This design was run with a modified .lib file in place of the original IHP SG13G2 PDK's. Gate delays, capacitances and power were changed (see the excerpt below), so these are not the results of the original IHP SG13G2. The PDK's .lef, .gds and wire RC files are unchanged.

$ cat src/rtl/ahb_sensor_pkg.sv
// Shared definitions for the S3 sensor slave: bus widths, response codes,
// register offsets, FSM states and STATUS/CTRL field positions.
`ifndef AHB_DATA_BITS
`define AHB_DATA_BITS 32
`endif
`ifndef AHB_RESP_BITS
`define AHB_RESP_BITS 1
`endif

package ahb_sensor_pkg;

   localparam int unsigned DATA_W = `AHB_DATA_BITS;
   localparam int unsigned RESP_W = `AHB_RESP_BITS;

   localparam logic [RESP_W-1:0] RESP_OKAY  = '0;
   localparam logic [RESP_W-1:0] RESP_ERROR = RESP_W'(1);

   // Register offsets, as decoded from HADDR[3:2]
   typedef enum logic [1:0] {
      OFF_DATA    = 2'd0,
      OFF_STATUS  = 2'd1,
      OFF_CTRL    = 2'd2,
      OFF_INT_CLR = 2'd3
   } reg_off_e;

   typedef enum logic [1:0] {
      IDLE,
      WAIT,
      ERR1,
      ERR2
   } state_e;

   // STATUS fields
   localparam int unsigned ST_OVF   = 8;
   localparam int unsigned ST_FULL  = 7;
   localparam int unsigned ST_EMPTY = 6;
   localparam int unsigned ST_CNT_W = 6;

   // CTRL fields
   localparam int unsigned CT_EN      = 0;
   localparam int unsigned CT_CLR     = 1;
   localparam int unsigned CT_INT_EN  = 2;
   localparam int unsigned CT_THR_LSB = 8;
   localparam int unsigned CT_THR_W   = 4;

endpackage

$ cat src/rtl/sensor_fifo.sv
// Sample FIFO: power-of-two depth, pointers wrap naturally, synchronous
// reset and flush, combinational head output.
module sensor_fifo #(
   parameter int unsigned DEPTH = 16,
   parameter int unsigned W     = 32
) (
   input  logic                     clk_i,
   input  logic                     rst_i,
   input  logic                     flush_i,
   input  logic                     push_i,
   input  logic                     pop_i,
   input  logic [W-1:0]             din_i,
   output logic [W-1:0]             dout_o,
   output logic [$clog2(DEPTH):0]   count_o,
   output logic                     full_o,
   output logic                     empty_o
);

   localparam int unsigned     AW       = $clog2(DEPTH);
   localparam logic [AW:0]     FULL_CNT = (AW+1)'(DEPTH);

   logic [W-1:0]  mem_q [DEPTH];
   logic [AW-1:0] wr_ptr_q;
   logic [AW-1:0] rd_ptr_q;
   logic [AW:0]   count_q;
   logic          do_push;
   logic          do_pop;

   assign full_o  = (count_q == FULL_CNT);
   assign empty_o = (count_q == '0);
   assign count_o = count_q;
   assign dout_o  = mem_q[rd_ptr_q];
   assign do_push = push_i & ~full_o;
   assign do_pop  = pop_i & ~empty_o;

   // Pointer and occupancy tracking; flush has priority over push/pop
   always_ff @(posedge clk_i) begin
      if (rst_i || flush_i) begin
         wr_ptr_q <= '0;
         rd_ptr_q <= '0;
         count_q  <= '0;
      end else begin
         if (do_push) wr_ptr_q <= wr_ptr_q + 1'b1;
         if (do_pop)  rd_ptr_q <= rd_ptr_q + 1'b1;
         case ({do_push, do_pop})
            2'b10:   count_q <= count_q + 1'b1;
            2'b01:   count_q <= count_q - 1'b1;
            default: count_q <= count_q;
         endcase
      end
   end

   // Sample storage (no reset needed, validity is tracked by count_q)
   always_ff @(posedge clk_i) begin
      if (do_push) mem_q[wr_ptr_q] <= din_i;
   end

endmodule

$ cat src/rtl/ahb_sensor_slave.sv
// AHB-Lite slave S3: buffers sensor samples and exposes DATA/STATUS/CTRL/
// INT_CLR. Stalls DATA reads on an empty FIFO with a bounded wait, answers
// illegal accesses with a two-cycle ERROR, and raises a level interrupt.
module ahb_sensor_slave
   import ahb_sensor_pkg::*;
#(
   parameter int unsigned DEPTH    = 16,
   parameter int unsigned SMP_W    = 32,
   parameter int unsigned WAIT_MAX = 255
) (
   input  logic              HCLK,
   input  logic              HRESET,
   input  logic              HSEL_S3,
   input  logic [31:0]       HADDR,
   input  logic [1:0]        HTRANS,
   input  logic              HWRITE,
   input  logic [DATA_W-1:0] HWDATA,
   input  logic              HREADY,
   output logic [DATA_W-1:0] HRDATA_S3,
   output logic              HREADY_S3,
   output logic [RESP_W-1:0] HRESP_S3,
   input  logic              sensor_valid,
   input  logic [SMP_W-1:0]  sensor_data,
   output logic              sensor_irq
);

   localparam int unsigned CW  = $clog2(DEPTH) + 1;
   localparam int unsigned WCW = $clog2(WAIT_MAX + 1);

   state_e                 state_q;
   logic                   hready_q;
   logic [RESP_W-1:0]      hresp_q;
   logic [DATA_W-1:0]      hrdata_q;
   logic [WCW-1:0]         wcnt_q;

   logic                   en_q;
   logic                   int_en_q;
   logic                   clr_q;
   logic [CT_THR_W-1:0]    thr_q;
   logic                   ovf_q;
   logic                   irq_q;
   logic                   wr_pend_q;
   reg_off_e               wr_off_q;

   logic [SMP_W-1:0]       f_dout;
   logic [CW-1:0]          f_count;
   logic                   f_full;
   logic                   f_empty;
   logic                   f_push;
   logic                   f_pop;

   reg_off_e               addr_off;
   logic                   accept;
   logic                   illegal;
   logic                   rd_stall;
   logic                   rd_pop;
   logic                   push_ok;
   logic                   bypass;
   logic [ST_CNT_W-1:0]    count6;
   logic [DATA_W-1:0]      rd_word;
   logic                   unused_ok;

   assign addr_off  = reg_off_e'(HADDR[3:2]);
   assign accept    = HSEL_S3 & HREADY & HTRANS[1] & ((state_q == IDLE) | (state_q == ERR2));
   assign rd_stall  = ~HWRITE & (addr_off == OFF_DATA) & en_q & f_empty;
   assign rd_pop    = ~HWRITE & (addr_off == OFF_DATA) & en_q & ~f_empty;
   assign push_ok   = sensor_valid & en_q & ~f_full;
   assign count6    = ST_CNT_W'(f_count);
   assign unused_ok = ^{HADDR[31:4], HADDR[1:0], HTRANS[0], HWDATA};

   // A sample arriving while a read is stalled on an empty FIFO goes straight
   // to HRDATA instead of being pushed and popped.
   assign bypass = (state_q == WAIT) & f_empty;
   assign f_push = push_ok & ~bypass;

   // The head is captured into HRDATA at the address phase, so it is popped
   // there too; this keeps back-to-back DATA reads returning successive samples.
   assign f_pop = (accept & rd_pop) | ((state_q == WAIT) & ~f_empty);

   // Illegal access decode for the current address phase
   always_comb begin
      illegal = 1'b0;
      if (HWRITE) illegal = (addr_off == OFF_DATA) || (addr_off == OFF_STATUS);
      else        illegal = (addr_off == OFF_INT_CLR) || ((addr_off == OFF_DATA) && !en_q);
   end

   // Read data mux for zero-wait reads
   always_comb begin
      rd_word = '0;
      case (addr_off)
         OFF_DATA: rd_word = DATA_W'(f_dout);
         OFF_STATUS: begin
            rd_word[ST_CNT_W-1:0] = count6;
            rd_word[ST_EMPTY]     = f_empty;
            rd_word[ST_FULL]      = f_full;
            rd_word[ST_OVF]       = ovf_q;
         end
         OFF_CTRL: begin
            rd_word[CT_EN]                      = en_q;
            rd_word[CT_CLR]                     = clr_q;
            rd_word[CT_INT_EN]                  = int_en_q;
            rd_word[CT_THR_LSB +: CT_THR_W]     = thr_q;
         end
         default: rd_word = '0;
      endcase
   end

   // Bus FSM with registered HREADY/HRESP/HRDATA
   always_ff @(posedge HCLK) begin
      if (HRESET) begin
         state_q  <= IDLE;
         hready_q <= 1'b1;
         hresp_q  <= RESP_OKAY;
         hrdata_q <= '0;
         wcnt_q   <= '0;
      end else begin
         case (state_q)
            IDLE, ERR2: begin
               state_q  <= IDLE;
               hready_q <= 1'b1;
               hresp_q  <= RESP_OKAY;
               if (accept) begin
                  if (illegal) begin
                     state_q  <= ERR1;
                     hready_q <= 1'b0;
                     hresp_q  <= RESP_ERROR;
                     hrdata_q <= '0;
                  end else if (rd_stall) begin
                     state_q  <= WAIT;
                     hready_q <= 1'b0;
                     wcnt_q   <= WCW'(1);
                  end else if (!HWRITE) begin
                     hrdata_q <= rd_word;
                  end
               end
            end
            WAIT: begin
               // Non-empty here only if a sample landed in the stall-entry cycle
               if (!f_empty) begin
                  state_q  <= IDLE;
                  hready_q <= 1'b1;
                  hrdata_q <= DATA_W'(f_dout);
               end else if (push_ok) begin
                  state_q  <= IDLE;
                  hready_q <= 1'b1;
                  hrdata_q <= DATA_W'(sensor_data);
               end else if (wcnt_q == WCW'(WAIT_MAX)) begin
                  state_q <= ERR1;
                  hresp_q <= RESP_ERROR;
               end else begin
                  wcnt_q <= wcnt_q + 1'b1;
               end
            end
            ERR1: begin
               state_q  <= ERR2;
               hready_q <= 1'b1;
               hresp_q  <= RESP_ERROR;
            end
            default: begin
               state_q  <= IDLE;
               hready_q <= 1'b1;
               hresp_q  <= RESP_OKAY;
            end
         endcase
      end
   end

   // CTRL/INT_CLR writes land at the end of the data phase; ovf and irq tracking
   always_ff @(posedge HCLK) begin
      if (HRESET) begin
         en_q      <= 1'b0;
         int_en_q  <= 1'b0;
         clr_q     <= 1'b0;
         thr_q     <= '0;
         ovf_q     <= 1'b0;
         irq_q     <= 1'b0;
         wr_pend_q <= 1'b0;
         wr_off_q  <= OFF_DATA;
      end else begin
         wr_pend_q <= accept & HWRITE & ~illegal;
         wr_off_q  <= addr_off;
         clr_q     <= 1'b0;
         if (wr_pend_q && (wr_off_q == OFF_CTRL)) begin
            en_q     <= HWDATA[CT_EN];
            int_en_q <= HWDATA[CT_INT_EN];
            clr_q    <= HWDATA[CT_CLR];
            thr_q    <= HWDATA[CT_THR_LSB +: CT_THR_W];
         end
         if (sensor_valid && en_q && f_full && !clr_q)
            ovf_q <= 1'b1;
         else if (wr_pend_q && (wr_off_q == OFF_INT_CLR) && HWDATA[0])
            ovf_q <= 1'b0;
         irq_q <= int_en_q & (ovf_q | ((thr_q != '0) & (count6 >= ST_CNT_W'(thr_q))));
      end
   end

   sensor_fifo #(
      .DEPTH (DEPTH),
      .W     (SMP_W)
   ) u_fifo (
      .clk_i   (HCLK),
      .rst_i   (HRESET),
      .flush_i (clr_q),
      .push_i  (f_push),
      .pop_i   (f_pop),
      .din_i   (sensor_data),
      .dout_o  (f_dout),
      .count_o (f_count),
      .full_o  (f_full),
      .empty_o (f_empty)
   );

   assign HRDATA_S3  = hrdata_q;
   assign HREADY_S3  = hready_q;
   assign HRESP_S3   = hresp_q;
   assign sensor_irq = irq_q;

endmodule
$ cat config.mk
export PLATFORM = ihp-sg13g2
export DESIGN_NAME = ahb_sensor_slave
export DESIGN_NICKNAME = d
export VERILOG_FILES = /design/src/rtl/ahb_sensor_pkg.sv /design/src/rtl/sensor_fifo.sv /design/src/rtl/ahb_sensor_slave.sv
export SDC_FILE = /design/constraint.sdc
export NUM_CORES = 1
export LEC_CHECK = 0
export ABC_AREA = 1
export CAP_MARGIN = 20
export CORE_MARGIN = 20
export CORE_UTILIZATION = 49
export CTS_CLUSTER_SIZE = 7
export DETAILED_ROUTE_END_ITERATION = 7
export DONT_BUFFER_PORTS = 1
export HOLD_SLACK_MARGIN = 0.15
export LIB_FILES = /design/modified/sg13g2_stdcell_typ_1p20V_25C.lib
export PLACE_DENSITY = 0.67
export RECOVER_POWER = 100
export SKIP_LAST_GASP = 1
export SYNTH_ARGS = -nofsm -noshare
export SYNTH_HDL_FRONTEND = slang
export SYNTH_SLANG_ARGS = --single-unit
$ cat constraint.sdc
create_clock -name HCLK -period 3.1 [get_ports HCLK]
set_clock_uncertainty 0.2 [all_clocks]
set_input_delay 0.31 -clock HCLK [delete_from_list [all_inputs] [get_ports HCLK]]
set_output_delay 0.31 -clock HCLK [all_outputs]
set_load 0.005 [all_outputs]
$ cat ihp-sg13g2_excerpts/config.mk
# From ihp-sg13g2/config.mk (excerpt)
# The design's config.mk overrides what is set with ?=.
export DONT_USE_CELLS += \
sg13g2_lgcp_1 \
sg13g2_sighold \
sg13g2_slgcp_1 \
sg13g2_dfrbp_2
export CORE_MARGIN ?= 17.5
export PLACE_DENSITY ?= 0.65
export MIN_ROUTING_LAYER    ?= Metal2
export MAX_ROUTING_LAYER    ?= Metal5
$ cat ihp-sg13g2_excerpts/tech.lef
# From ihp-sg13g2/lef/sg13g2_tech.lef (excerpt)
LAYER Metal1
  TYPE ROUTING ;
  DIRECTION HORIZONTAL ;
  PITCH 0.42 ;
  WIDTH 0.16 ;
END Metal1
LAYER Metal2
  TYPE ROUTING ;
  DIRECTION VERTICAL ;
  PITCH 0.48 ;
  WIDTH 0.20 ;
END Metal2
LAYER Metal3
  TYPE ROUTING ;
  DIRECTION HORIZONTAL ;
  PITCH 0.42 ;
  WIDTH 0.20 ;
END Metal3
LAYER Metal4
  TYPE ROUTING ;
  DIRECTION VERTICAL ;
  PITCH 0.48 ;
  WIDTH 0.20 ;
END Metal4
LAYER Metal5
  TYPE ROUTING ;
  DIRECTION HORIZONTAL ;
  PITCH 0.42 ;
  WIDTH 0.20 ;
END Metal5
# From ihp-sg13g2/lef/sg13g2_stdcell.lef (excerpt)
SITE CoreSite
  CLASS CORE ;
  SIZE 0.48 BY 3.78 ;
END CoreSite
$ cat ihp-sg13g2_excerpts/setRC.tcl
# From ihp-sg13g2/setRC.tcl (excerpt)
# kohm/um and pF/um, for estimates until the routed wires are extracted.
set_layer_rc -layer Metal2 -resistance 2.53519E-03 -capacitance 1.69121E-04
set_layer_rc -layer Metal3 -resistance 1.54329E-03 -capacitance 1.82832E-04
set_layer_rc -layer Metal4 -resistance 6.31424E-04 -capacitance 1.66454E-04
set_layer_rc -layer Metal5 -resistance 6.84051E-04 -capacitance 8.57431E-05
set_wire_rc -signal -resistance 2.07259E-03 -capacitance 1.73072E-04
set_wire_rc -clock -resistance 2.48603E-03 -capacitance 1.44812E-04
$ cat ihp-sg13g2_excerpts/modified/cells.lib
/* Modified .lib (not the original IHP SG13G2 values) */
/* An excerpt, not the whole library; the values are the modified ones that the flow read. Cells:
   for some kinds of gate, the type with the most instances after synthesis of the first run. Some
   cells of the worst setup path after layout of the first run are included. Some of that path's
   arcs have their delay table, with only the index points near the path's slews and loads. The
   other tables are samples, cut to their first index points. Other cells, attributes and tables are
   omitted. */
/* /design/modified/sg13g2_stdcell_typ_1p20V_25C.lib (modified) */
library (sg13g2_stdcell_typ_1p20V_25C) {
  delay_model : table_lookup;
  capacitive_load_unit (1,pf);
  leakage_power_unit : "1pW";
  time_unit : "1ns";
  voltage_unit : "1V";
  nom_voltage : 1.2;
  power_lut_template (POWER_7x7ds1) {
    variable_1 : input_transition_time;
    variable_2 : total_output_net_capacitance;
  }
  lu_table_template (TIMING_DELAY_7x7ds1) {
    variable_1 : input_net_transition;
    variable_2 : total_output_net_capacitance;
  }
  power_lut_template (passive_POWER_7x1ds1) {
    variable_1 : input_transition_time;
  }
  cell (sg13g2_a21oi_1) {
    area : 9.072;
    cell_leakage_power : 96.1607;
    pin (Y) {
      direction : "output";
      function : "!((A1*A2)+B1)";
      timing () {
        related_pin : "A2";
        timing_sense : negative_unate;
        timing_type : combinational;
        cell_fall (TIMING_DELAY_7x7ds1) {
          index_1 ("0.174, 0.3294, 0.6408");
          index_2 ("0.001, 0.0234");
          values ( \
            "0.0603609, 0.137229", \
            "0.0777388, 0.17243", \
            "0.101371, 0.227583" \
          );
        }
      }
      internal_power () {
        related_pin : "B1";
        rise_power (POWER_7x7ds1) {
          index_1 ("0.0186, 0.0966, 0.174");
          index_2 ("0.001, 0.0234, 0.039");
          values ( \
            "0.00165358, 0.00198351, 0.00195307", \
            "0.00160976, 0.00180001, 0.00183542", \
            "0.00172331, 0.00174356, 0.00178744" \
          );
        }
      }
    }
    pin (A1) {
      direction : "input";
      capacitance : 0.00340573;
    }
    pin (A2) {
      direction : "input";
      capacitance : 0.00344592;
    }
    pin (B1) {
      direction : "input";
      capacitance : 0.00325247;
    }
  }
  cell (sg13g2_and2_1) {
    area : 9.072;
    cell_leakage_power : 152.747;
    pin (X) {
      direction : "output";
      function : "(A*B)";
      timing () {
        related_pin : "A";
        timing_sense : positive_unate;
        timing_type : combinational;
        cell_rise (TIMING_DELAY_7x7ds1) {
          index_1 ("0.0186, 0.0966, 0.174");
          index_2 ("0.039, 0.0648");
          values ( \
            "0.194876, 0.272951", \
            "0.23094, 0.309187", \
            "0.255112, 0.333368" \
          );
        }
      }
    }
    pin (A) {
      direction : "input";
      capacitance : 0.00269511;
    }
    pin (B) {
      direction : "input";
      capacitance : 0.00268829;
    }
  }
  cell (sg13g2_buf_1) {
    area : 7.2576;
    cell_leakage_power : 84.9441;
    pin (X) {
      direction : "output";
      function : "A";
      timing () {
        related_pin : "A";
        timing_sense : positive_unate;
        timing_type : combinational;
        cell_rise (TIMING_DELAY_7x7ds1) {
          index_1 ("0.174, 0.3294, 0.6408");
          index_2 ("0.0234, 0.039, 0.0648, 0.108");
          values ( \
            "0.163948, 0.205769, 0.274828, 0.390194", \
            "0.194596, 0.236339, 0.305085, 0.420316", \
            "0.239048, 0.280432, 0.349092, 0.463894" \
          );
        }
      }
    }
    pin (A) {
      direction : "input";
      capacitance : 0.00237656;
    }
  }
  cell (sg13g2_dfrbpq_1) {
    area : 48.9888;
    cell_leakage_power : 428.833;
    pin (Q) {
      direction : "output";
      function : "IQ";
      timing () {
        related_pin : "CLK";
        timing_sense : non_unate;
        timing_type : rising_edge;
        cell_rise (TIMING_DELAY_7x7ds1) {
          index_1 ("0.0186, 0.0966, 0.174");
          index_2 ("0.0234, 0.039");
          values ( \
            "0.223772, 0.267521", \
            "0.262299, 0.306165", \
            "0.288102, 0.331958" \
          );
        }
      }
    }
    pin (CLK) {
      direction : "input";
      capacitance : 0.00332362;
      internal_power () {
        rise_power (passive_POWER_7x1ds1) {
          index_1 ("0.0186, 0.0966, 0.174");
          values ( \
            "0.0121515, 0.0117266, 0.0117556" \
          );
        }
      }
    }
    pin (D) {
      direction : "input";
      capacitance : 0.00170354;
    }
    pin (RESET_B) {
      direction : "input";
      capacitance : 0.00610399;
    }
    ff (IQ,IQN) {
      clear : "RESET_B'";
      clocked_on : "CLK";
      next_state : "D";
    }
  }
  cell (sg13g2_inv_1) {
    area : 5.4432;
    cell_leakage_power : 88.8345;
    pin (Y) {
      direction : "output";
      function : "!(A)";
      timing () {
        related_pin : "A";
        timing_sense : negative_unate;
        timing_type : combinational;
        cell_rise (TIMING_DELAY_7x7ds1) {
          index_1 ("0.0186, 0.0966, 0.174");
          index_2 ("0.001, 0.0234");
          values ( \
            "0.0160405, 0.0662196", \
            "0.0310701, 0.0993556", \
            "0.0385783, 0.125603" \
          );
        }
      }
    }
    pin (A) {
      direction : "input";
      capacitance : 0.00272408;
    }
  }
  cell (sg13g2_mux2_1) {
    area : 18.144;
    cell_leakage_power : 251.266;
    pin (X) {
      direction : "output";
      function : "(!S*A0)+(S*A1)";
      timing () {
        related_pin : "A0";
        timing_sense : positive_unate;
        timing_type : combinational;
        cell_rise (TIMING_DELAY_7x7ds1) {
          index_1 ("0.0186, 0.0966, 0.174");
          index_2 ("0.001, 0.0234, 0.039");
          values ( \
            "0.0660981, 0.125182, 0.16232", \
            "0.0958103, 0.155173, 0.192392", \
            "0.116029, 0.176139, 0.213477" \
          );
        }
      }
    }
    pin (A0) {
      direction : "input";
      capacitance : 0.00316983;
    }
    pin (A1) {
      direction : "input";
      capacitance : 0.00328846;
    }
    pin (S) {
      direction : "input";
      capacitance : 0.00575735;
    }
  }
  cell (sg13g2_nand2_1) {
    area : 7.2576;
    cell_leakage_power : 115.369;
    pin (Y) {
      direction : "output";
      function : "!(A*B)";
    }
    pin (A) {
      direction : "input";
      capacitance : 0.00288593;
    }
    pin (B) {
      direction : "input";
      capacitance : 0.00297812;
    }
  }
  cell (sg13g2_nand2b_1) {
    area : 9.072;
    pin (Y) {
      direction : "output";
      function : "!(!A_N*B)";
      timing () {
        related_pin : "B";
        timing_sense : negative_unate;
        timing_type : combinational;
        cell_fall (TIMING_DELAY_7x7ds1) {
          index_1 ("0.0966, 0.174, 0.3294");
          index_2 ("0.001, 0.0234");
          values ( \
            "0.067286, 0.184763", \
            "0.0829685, 0.218714", \
            "0.103408, 0.274747" \
          );
        }
      }
    }
    pin (A_N) {
      direction : "input";
      capacitance : 0.00224218;
    }
    pin (B) {
      direction : "input";
      capacitance : 0.00302537;
    }
  }
  cell (sg13g2_nor2_1) {
    area : 7.2576;
    cell_leakage_power : 76.2896;
    pin (Y) {
      direction : "output";
      function : "!(A+B)";
      internal_power () {
        related_pin : "B";
        rise_power (POWER_7x7ds1) {
          index_1 ("0.0186, 0.0966, 0.174");
          index_2 ("0.001, 0.0234, 0.039");
          values ( \
            "0.00171762, 0.00203889, 0.00204082", \
            "0.00165348, 0.00184412, 0.00187143", \
            "0.00177197, 0.00182711, 0.00184175" \
          );
        }
      }
    }
    pin (A) {
      direction : "input";
      capacitance : 0.00343597;
    }
    pin (B) {
      direction : "input";
      capacitance : 0.00329854;
    }
  }
  cell (sg13g2_nor2_2) {
    area : 10.8864;
    pin (Y) {
      direction : "output";
      function : "!(A+B)";
      timing () {
        related_pin : "B";
        timing_sense : negative_unate;
        timing_type : combinational;
        cell_fall (TIMING_DELAY_7x7ds1) {
          index_1 ("0.0966, 0.174");
          index_2 ("0.039, 0.0648, 0.108");
          values ( \
            "0.0941184, 0.122072, 0.164741", \
            "0.121693, 0.155111, 0.203158" \
          );
        }
      }
    }
    pin (A) {
      direction : "input";
      capacitance : 0.00655775;
    }
    pin (B) {
      direction : "input";
      capacitance : 0.00633288;
    }
  }
  cell (sg13g2_o21ai_1) {
    area : 9.072;
    cell_leakage_power : 183.628;
    pin (Y) {
      direction : "output";
      function : "!((A1+A2)*B1)";
      timing () {
        related_pin : "A1";
        timing_sense : negative_unate;
        timing_type : combinational;
        cell_rise (TIMING_DELAY_7x7ds1) {
          index_1 ("0.0186, 0.0966");
          index_2 ("0.001, 0.0234, 0.039");
          values ( \
            "0.0815466, 0.272825, 0.4038", \
            "0.116325, 0.312359, 0.44368" \
          );
        }
      }
    }
    pin (A1) {
      direction : "input";
      capacitance : 0.00367499;
    }
    pin (A2) {
      direction : "input";
      capacitance : 0.00364125;
    }
    pin (B1) {
      direction : "input";
      capacitance : 0.0034985;
    }
  }
  cell (sg13g2_tiehi) {
    area : 7.2576;
    cell_leakage_power : 63.8727;
    pin (L_HI) {
      direction : "output";
      function : "1";
    }
  }
  cell (sg13g2_xnor2_1) {
    area : 14.5152;
    cell_leakage_power : 257.092;
    pin (Y) {
      direction : "output";
      function : "!(A^B)";
      timing () {
        related_pin : "A";
        timing_sense : non_unate;
        timing_type : combinational;
        cell_rise (TIMING_DELAY_7x7ds1) {
          index_1 ("0.0186, 0.0966");
          index_2 ("0.001, 0.0234");
          values ( \
            "0.0353575, 0.12117", \
            "0.0532596, 0.142079" \
          );
        }
      }
    }
    pin (A) {
      direction : "input";
      capacitance : 0.0081516;
    }
    pin (B) {
      direction : "input";
      capacitance : 0.00737805;
    }
  }
}
Results with the modified .lib:
Cells and area after synthesis of the first run, for the excerpt's cell types
{ "synth_cells_by_type": {"columns": ["cell", "n", "total_area_um2"], "rows": [
  ["a21oi_1", 867, 7865.4],
  ["nor2_1", 632, 4586.8],
  ["dfrbpq_1", 585, 28658.4],
  ["inv_1", 284, 1545.9],
  ["o21ai_1", 181, 1642.0],
  ["nand2_1", 147, 1066.9],
  ["buf_1", 121, 878.2],
  ["nor2_2", 21, 228.6],
  ["and2_1", 12, 108.9],
  ["mux2_1", 11, 199.6],
  ["nand2b_1", 5, 45.4],
  ["xnor2_1", 4, 58.1],
  ["tiehi", 1, 7.3],
  ["other types (20)", 436, 5133.4],
  ["all cells", 3307, 52024.8]
]} }

Cell delays on the worst setup path of the routed design of the first run
Extracted parasitics: loads include the wires, and delays are computed at the effective capacitance, not at the whole load.
{ "layout_path_start": {"path_kind": "register -> register", "launch_clk_at_ns": 0.3265} }
{ "layout_path_arcs": {"columns": ["cell", "arc", "edges", "wire_delay_in_ns", "in_slew_ns", "fanout", "load_pF", "cell_delay_ns"], "rows": [
  ["dfrbpq_1", "CLK to Q", "rise to rise", 0.0000, 0.0235, 6, 0.0337, 0.2548],
  ["nor2_1", "B to Y", "rise to fall", 0.0006, 0.1435, 3, 0.0163, 0.0961],
  ["nand3_1", "B to Y", "fall to rise", 0.0002, 0.0720, 4, 0.0253, 0.1408],
  ["nor2_2", "B to Y", "rise to fall", 0.0004, 0.1324, 8, 0.0472, 0.1160],
  ["nor2_2", "A to Y", "fall to rise", 0.0005, 0.0845, 8, 0.0454, 0.1687],
  ["nand2b_1", "B to Y", "rise to fall", 0.0009, 0.1716, 4, 0.0195, 0.1940],
  ["nor2_1", "B to Y", "fall to rise", 0.0002, 0.1547, 3, 0.0105, 0.1165],
  ["and2_1", "A to X", "rise to rise", 0.0000, 0.1032, 7, 0.0395, 0.2338],
  ["buf_1", "A to X", "rise to rise", 0.0004, 0.1821, 8, 0.0583, 0.2575],
  ["buf_1", "A to X", "rise to rise", 0.0025, 0.2321, 8, 0.0437, 0.2292],
  ["buf_1", "A to X", "rise to rise", 0.0013, 0.1763, 7, 0.0487, 0.2314],
  ["a21oi_1", "A2 to Y", "rise to fall", 0.0004, 0.1954, 1, 0.0042, 0.0742],
  ["dlygate4sd3_1", "A to X", "fall to fall", 0.0000, 0.0426, 1, 0.0036, 0.3661]
]} }
{ "layout_capture": {"arrival_ns": 2.8131, "required_time_ns": 3.1145, "path_slack_ns": 0.3014} }

Results with the modified .lib:
==> results of run 1 <==
==> flip-flops by register name (all words and copies together), names as in the netlist, 2 cells and up, named ones only <==
register and cells:
state_q 2, u_fifo.count_o 5, u_fifo.mem_q 512, HRDATA_S3 32, u_fifo.rd_ptr_q 4, wcnt_q 8
thr_q 4, wr_off_q 2, u_fifo.wr_ptr_q 4
==> synth_stat cells (all sizes together) <==
| cell | instances | area share (%) |
|---|---|---|
| a21oi | 872 | 15 |
| inv | 291 | 3.1 |
| dfrbpq | 585 | 55 |
| a221oi | 24 | 0.67 |
| buf | 288 | 6.3 |
| nand3 | 78 | 1.4 |
| nand2 | 156 | 2.2 |
| nor2b | 9 | 0.18 |
| xnor2 | 4 | 0.11 |
| nand4 | 2 | 0.042 |
| nor4 | 5 | 0.10 |
| and3 | 1 | 0.024 |
| and2 | 12 | 0.21 |
| o21ai | 181 | 3.2 |
| tiehi | 1 | 0.014 |
| nor3 | 82 | 1.4 |
| nand3b | 11 | 0.27 |
| a22oi | 35 | 0.73 |
| nand2b | 6 | 0.12 |
| nor2 | 653 | 9.3 |
| mux2 | 11 | 0.38 |
==> layout by cell type, fill, tap and decap left out, drive strengths merged <==
cell,count
a21oi,872
nor2,653
dlygate4sd3,616
dfrbpq,585
tiehi,585
buf,520
inv,292
o21ai,181
nand2,156
nor3,82
nand3,78
a22oi,35
a221oi,24
and2,12
mux2,11
nand3b,11
nor2b,9
nand2b,6
nor4,5
xnor2,4
nand4,2
and3,1
==> layout make-up <==
cell class / count / area, sq um
Fill cell: 4885 / 33500
Sequential cell: 585 / 28700
Multi-Input combinational cell: 2142 / 18400
Timing Repair Buffer: 1023 / 13000
Clock buffer: 113 / 5130
Tie cell: 585 / 4250
Inverter: 291 / 1590
Clock inverter: 1 / 10.9
==> worst max-delay path, stage by stage (launching register included) <==
cell	delay, ns
dfrbpq_1	0.25
nor2_1	0.10
nand3_1	0.14
nor2_2	0.12
nor2_2	0.17
nand2b_1	0.19
nor2_1	0.12
and2_1	0.23
buf_1	0.26
buf_1	0.23
buf_1	0.23
a21oi_1	0.07
dlygate4sd3_1	0.37
==> cells by family (layout without fill, tap and decap cells) <==
group,Yosys count,after routing,share of synthesized area (%)
mux,11,11,0.384
other cells,1,585,0.0140
simple gates,1015,1015,15.2
compound gates,1112,1112,19.8
flops,585,585,55.1
xor+xnor,4,4,0.112
buf+inv,579,1428,9.34
==> report_power, final <==
| group | switching [mW] | internal, mW |
|---|---|---|
| logic | 0.681 | 0.450 |
| clock network | 2.68 | 5.08 |
| registers | 0.107 | 11.6 |
==> worst paths after layout <==
path	start	end	slack [ns]
min	HREADY_S3	HREADY_S3	0.14
max reg2reg	u_fifo.count_o[1]	u_fifo.mem_q[3][27]	0.30
min reg2reg	HREADY_S3	HREADY_S3	0.14
max	u_fifo.count_o[1]	u_fifo.mem_q[3][27]	0.30
==> metrics by stage <==
step | setup WS (ns) | instances | total power [mW] | utilization, %
floorplan | 1.57 | 3891 | 12.3 | -
global placement | 0.618 | 4002 | 12.6 | 53.5
detailed placement | 0.527 | 4002 | 12.6 | 53.5
CTS | 0.394 | 4732 | 20.6 | 68.1
global route | 0.127 | 4740 | 21.1 | 68.0
finish | 0.301 | 4740 | 20.6 | 68.0
==> routing by layer <==
| metal | vias up | share of wire (%) | GRT usage, % |
|---|---|---|---|
| Metal5 | - | 0.0033 | 0 |
| Metal4 | 4 | 4.4 | 0.234 |
| Metal3 | 798 | 44 | 18.7 |
| Metal2 | 12600 | 52 | 29.5 |
| Metal1 | 13700 | - | - |
==> results_dict.tcl, run 1 <==
set metrics [dict create \
    fmax_mhz 357 \
    ys.warnings.count 1 \
    cts.clk_slew.worst_paths_ns 0.02 \
    grt_pass1_wl_microns 188000 \
    grt_max_degree 53 \
    cts.sinks 585 \
    vias 27100 \
    row_count 85 \
    cts_resized 0 \
    hold_buffers 616 \
    cap_violations 0 \
    syn2layout_area_growth_pct 36.6 \
    end_kind "register" \
    grt_use_total_pct 11.8 \
    detail-route-antenna-nets 0 \
    setup_viol 0 \
    io_buffers 0 \
    io_pins 139 \
    antenna_found_initial 0 \
    fin_crit_ns 2.80 \
    leakagePower_nw 2660 \
    drt-wirelength-per-cell_microns 25.7 \
    diodes 0 \
    synth.ff_latch_count 585 \
    placed_cell_area_sq_um 56000 \
    status "finished, violations left" \
    drt_iter0_drc 1325 \
    drc 0 \
    min_path_type "register to register" \
    detail_route.vias_per_cell 5.72 \
    ys_types 33 \
    numCtsBuffers 101 \
    start_util_pct 49.8 \
    fin_crit_sh_pct 90.3 \
    failed_checks "fanout limit" \
    irDropWorstVdd_mv 6.14 \
    synth_seq_area_share_pct 55.1 \
    route.metal3.wl_microns 53500 \
    hold_slack_ns 0.145 \
    grt_setup_unrepaired "false" \
    startpoint_type "register" \
    drive_gt1_share_pct 3.06 \
    dieHeight_microns 366 \
    cts_tree "built" \
    htree_levels 4 \
    postCtsSetupRepairBufs 0 \
    die_w_microns 366 \
    nNetsFinal 4833 \
    critPathKind "register to register" \
    hold_viol 0 \
    fin_tns_setup_ns 0 \
    wl_metal4_microns 5360 \
    rr_worst_depth 12 \
    clockBufferDepth 3 \
    synth_area_sq_um 52000 \
    syn_area_per_cell_sq_um 15.7 \
    routed_wl_microns 122000 \
    clock_latency_ns 0.35 \
    first_global_vias 26900 \
    wl_metal2_microns 62900 \
    grt_overflow 0 \
    crit_required_ns 3.11 \
    path_max_fanout 8 \
    arrival_ns 2.81 \
    core-area_sq_um 105000 \
    powerDensity_nw_per_um2 290 \
    hold_depth 2 \
    root_buffer "buf_16" \
    worstMarginPinSlew_ns 0.893 \
    drv_fanout 1 \
    dpl.hpwl_microns 80200 \
    taps 0 \
    gp_congestion 0.461 \
    synthCells 3307 \
    dieArea_sq_um 134000 \
    dr.pass1.iters 5 \
    final_area_sq_um 71100 \
    finalMaxSlewViolations 0 \
    relSlewSlack_pct 64.4 \
]
Note: power is estimated with default switching activity, not from simulation.
==> inputs of run 2 (changes only) <==
- CORE_UTILIZATION: 49 -> 65
- PLACE_DENSITY: 0.67 -> 0.85
- SKIP_LAST_GASP: 1 -> unset
Results with the modified .lib:
==> results_dict.tcl, run 2 (synthesis gave the netlist of run 1 again) <==
set metrics [dict create \
    fmax_mhz 310 \
    relSlewSlack_pct 72.6 \
    crit_required_ns 3.09 \
    worstMarginPinSlew_ns 0.688 \
    syn2layout_area_growth_pct 36.8 \
    cts.sinks 585 \
    largest_reg_flops 512 \
    grt_max_degree 53 \
    cts.clk_slew.worst_paths_ns 0.03 \
    leakagePower_nw 1210 \
    io_buffers 0 \
    hold_viol 0 \
    fin_crit_sh_pct 104 \
    hold_depth 2 \
    io_pins 139 \
    detail_route.vias_per_cell 8.04 \
    dieArea_sq_um 104000 \
    first_global_vias 32000 \
    drc 0 \
    reg2reg_to "HRDATA_S3[13]" \
    cp-startpoint "state_q[0]" \
    startpoint_type "register" \
    path_max_fanout 8 \
    detail-route-antenna-nets 0 \
    status "finished, violations left" \
    dr.pass1.iters 6 \
    clockBufferDepth 3 \
    r2r_start "state_q[0]" \
    die_w_microns 323 \
    diodes 0 \
    failed_checks "fanout limit, setup timing" \
    instances_no_fill 4749 \
    grt_use_total_pct 22.1 \
    cap_violations 0 \
    taps 0 \
    hold_end "u_fifo.mem_q[4][26]" \
    dpl.cell_count 4014 \
    fin_crit_ns 3.23 \
    dpl.hpwl_microns 79400 \
    drv_fanout 1 \
    root_buffer "buf_16" \
    routed_wl_microns 222000 \
    numCtsBuffers 101 \
    power_mw 21.5 \
    start_util_pct 65.8 \
    row_count 74 \
    rr_worst_depth 14 \
    drive_gt1_share_pct 3.64 \
    irDropWorstVdd_mv 6.47 \
    regMostFlops "u_fifo.mem_q" \
    finalMaxSlewViolations 0 \
    critPathKind "register to register" \
    powerDensity_nw_per_um2 302 \
    dieHeight_microns 323 \
    hp-start "u_fifo.mem_q[4][26]" \
    setup_viol 7 \
    min_path_type "register to register" \
    core-area_sq_um 79100 \
    nNetsFinal 4842 \
    arrival_ns 3.22 \
    antenna_found_initial 0 \
    clock_latency_ns 0.34 \
    end_kind "register" \
    layout_commonest_cell "a21oi_1" \
    setup_slack_ns -0.127 \
    grt_overflow 0 \
    gp_congestion 0.474 \
    drt-wirelength-per-cell_microns 46.8 \
    mostFrequentLayoutCells "a21oi_1, nor2_1, dlygate4sd3_1, dfrbpq_1, tiehi" \
    cts_tree "built" \
    drt_iter0_drc 6536 \
    ff2ff_setup_slack_ns -0.13 \
    vias 38200 \
    htree_levels 4 \
    grt_pass1_wl_microns 262000 \
    utilization_pct 90.0 \
    fin_tns_setup_ns -0.451 \
]
## run 2: cell types whose count changed in the layout (fill, tap and decap cells not counted), sizes merged
cell / previous run / this run
buf: 520 / 535
dlygate4sd3: 616 / 610
## run 2: timing repair
item / CTS / global route
setup buffers: 0 / 3
endpoints found under the hold margin: 585 / 0
gates resized for setup: 0 / 1
endpoints found under the setup margin: 0 / 2
hold buffers: 610 / 0
## run 2: final cells by class
type	instances	area [sq um]
tie	585	4250
inverter	291	1600
fill	1505	7890
sequential	585	28700
timing repair buffer	1032	13100
clock inverter	1	10.9
multi-input combinational	2142	18500
clock buffer	113	5130
## run 2: per-layer routing
| layer | vias up | global-route usage, % | part of all wire [%] | routed length (microns) |
|---|---|---|---|---|
| Metal5 | - | 0.0959 | 1.5 | 3430 |
| Metal4 | 684 | 8.63 | 29 | 63600 |
| Metal3 | 6535 | 27.6 | 34 | 75900 |
| Metal2 | 17300 | 56.0 | 36 | 79100 |
| Metal1 | 13700 | - | - | - |
## run 2: worst max path at each step
stage                                      to  slack [ns]  cells past startpoint
after global placement    u_fifo.mem_q[8][11]        0.75                     11
final                           HRDATA_S3[13]       -0.13                     14
after global routing            HRDATA_S3[13]       -0.04                     14
after floorplan             u_fifo.count_o[4]        1.57                     14
after detailed placement  u_fifo.mem_q[8][10]        0.75                     11
after CTS                       HRDATA_S3[27]        0.42                     10
## run 2: report_power, final
group	total, mW	internal (mW)	switching, mW
sequential	11.7	11.6	0.146
clock	8.26	5.09	3.17
combinational	1.50	0.447	1.06
total	21.5	17.1	4.37
## run 2: critical path, stage by stage, from the launching register on
cell,delay [ns]
dfrbpq_1,0.23
inv_1,0.05
nor2_1,0.17
buf_1,0.26
inv_2,0.11
nor2_2,0.26
a21oi_1,0.14
inv_1,0.07
nor2_1,0.09
inv_2,0.15
buf_1,0.40
buf_1,0.29
a21oi_1,0.10
a221oi_1,0.10
dlygate4sd3_1,0.43
## run 2: through the flow
step	setup slack [ns]	cell area, sq um	hold WS, ns
2_1_floorplan	1.57	56300	0.0452
3_3_place_gp	0.752	56000	0.0543
3_5_place_dp	0.748	56000	0.0567
4_1_cts	0.416	71100	0.152
5_1_grt	-0.0444	71200	0.174
6_report	-0.127	71200	0.162
==> inputs of run 3 (changes only) <==
- MAX_ROUTING_LAYER: unset -> Metal4
Results with the modified .lib:
==> results_dict.tcl, run 3 (synthesis gave the netlist of run 1 again) <==
set metrics [dict create \
    status "finished, violations left" \
    failed_checks "fanout limit, setup timing" \
    leakagePower_nw 1220 \
    ff2ff_setup_slack_ns -0.05 \
    fin_crit_ns 3.15 \
    start_util_pct 65.8 \
    core-area_sq_um 79100 \
    die_w_microns 323 \
    cts.clk_slew.worst_paths_ns 0.03 \
    dpl.hpwl_microns 79400 \
    dieHeight_microns 323 \
    cts.sinks 585 \
    grt_use_total_pct 30.6 \
    io_pins 139 \
    relSlewSlack_pct 70.2 \
    worstMarginPinSlew_ns 0.747 \
    finalMaxSlewViolations 0 \
    clock_latency_ns 0.34 \
    min_path_type "register to register" \
    hold_slack_ns 0.166 \
    mostFrequentLayoutCells "a21oi_1, nor2_1, dlygate4sd3_1, dfrbpq_1, tiehi" \
    irDropWorstVdd_mv 5.64 \
    drive_gt1_share_pct 3.18 \
    vias 38600 \
    setup_slack_ns -0.0490 \
    reg2reg_to "HRDATA_S3[2]" \
    syn2layout_area_growth_pct 36.7 \
    taps 0 \
    diodes 0 \
    largest_reg_flops 512 \
    path_max_fanout 7 \
    crit_end "HRDATA_S3[2]" \
    wl_metal4_microns 62100 \
    drt_iter0_drc 7143 \
    dieArea_sq_um 104000 \
    setup_viol 3 \
    row_count 74 \
    cap_violations 0 \
    fin_crit_sh_pct 102 \
    route.metal3.wl_microns 81300 \
    top_layer_used "Metal4" \
    drv_fanout 1 \
    grt_pass1_wl_microns 263000 \
    antenna_found_initial 0 \
    layout_commonest_cell "a21oi_1" \
    powerDensity_nw_per_um2 304 \
    nNetsFinal 4841 \
    startpoint_type "register" \
    rr_worst_depth 15 \
    io_buffers 0 \
    end_kind "register" \
    regMostFlops "u_fifo.mem_q" \
    drt-wirelength-per-cell_microns 47.3 \
    detail-route-antenna-nets 0 \
    fmax_mhz 318 \
    clockBufferDepth 3 \
    first_global_vias 32200 \
    gp_congestion 0.582 \
    wl_metal2_microns 81000 \
    numCtsBuffers 101 \
    htree_levels 4 \
    detail_route.vias_per_cell 8.13 \
    cts_tree "built" \
    cts_resized 0 \
    grt_overflow 0 \
    dr.pass1.iters 7 \
    crit_required_ns 3.10 \
    critPathKind "register to register" \
    arrival_ns 3.15 \
    grt_max_degree 53 \
    dp_slack_ns 0.748 \
    hold_viol 0 \
    routed_wl_microns 224000 \
    root_buffer "buf_16" \
    drc 0 \
]
==> run 3: cell types whose count changed in the layout (fill, tap and decap cells not counted), moves of 2 or more <==
cell	previous run	this run
buf_1	407	417
buf_2	13	3
inv_1	284	286
nand2_1	147	149
nand2_2	9	7
nor2_1	633	638
nor2_2	20	15
nor2b_1	6	8
nor2b_2	3	1
==> run 3: metal layers <==
layer | track usage (%) | vias up
Metal2 | 55.9 | 17700
Metal5 | - | -
Metal3 | 27.8 | 7216
Metal1 | - | 13700
Metal4 | 8.77 | 0
==> run 3: worst min-delay path by stage <==
stage               cells after the start                   to           startpoint
finish                                  2        HRDATA_S3[17]        HRDATA_S3[17]
CTS                                     2  u_fifo.mem_q[4][26]  u_fifo.mem_q[4][26]
global route                            2  u_fifo.mem_q[4][26]  u_fifo.mem_q[4][26]
floorplan                               2   u_fifo.mem_q[7][8]   u_fifo.mem_q[7][8]
global placement                        2   u_fifo.mem_q[7][8]   u_fifo.mem_q[7][8]
detailed placement                      2  u_fifo.mem_q[7][14]  u_fifo.mem_q[7][14]
==> run 3: power by group <==
part           internal, mW  total, mW  switching, mW
registers              11.6       11.7          0.153
clock network          5.09       8.34           3.24
logic                 0.454       1.53           1.08
total                  17.1       21.6           4.47
==> run 3: worst max-delay path, cell delays in order, from the launching register on <==
cell and delay [ns]:
dfrbpq_1 0.26, buf_1 0.23, buf_1 0.24, buf_1 0.21, buf_1 0.24, nand2_1 0.16, a21oi_1 0.10, a21oi_1 0.06
a21oi_1 0.17, nand2_1 0.16, a21oi_1 0.31, inv_1 0.07, a21oi_1 0.08, a21oi_1 0.05, dlygate4sd3_1 0.40, nor2_1 0.06
==> run 3: area by class of cell <==
type                    instances  area [sq um]
tie cells                     585          4250
fillers                      1470          7960
repair buffers               1031         13000
inverters                     291          1590
flip-flops and latches        585         28700
clock buffers                 113          5130
multi-input cells            2142         18400
clock inverters                 1          10.9
==> run 3: stage by stage <==
stage | utilization, % | power (mW) | instances | setup TNS, ns | area (sq um)
floorplan | - | 12.3 | 3891 | 0 | 56300
global placement | 70.9 | 12.6 | 4014 | 0 | 56000
detailed placement | 70.9 | 12.6 | 4014 | 0 | 56000
CTS | 89.9 | 20.5 | 4738 | 0 | 71100
global route | 89.9 | 21.6 | 4748 | -0.00910 | 71100
finish | 89.9 | 21.6 | 4748 | -0.0779 | 71100
==> run 3: repair_timing <==
item	CTS	global route
hold endpoints to repair	585	0
hold buffers	610	0
setup buffers	0	2
setup endpoints to repair	0	7
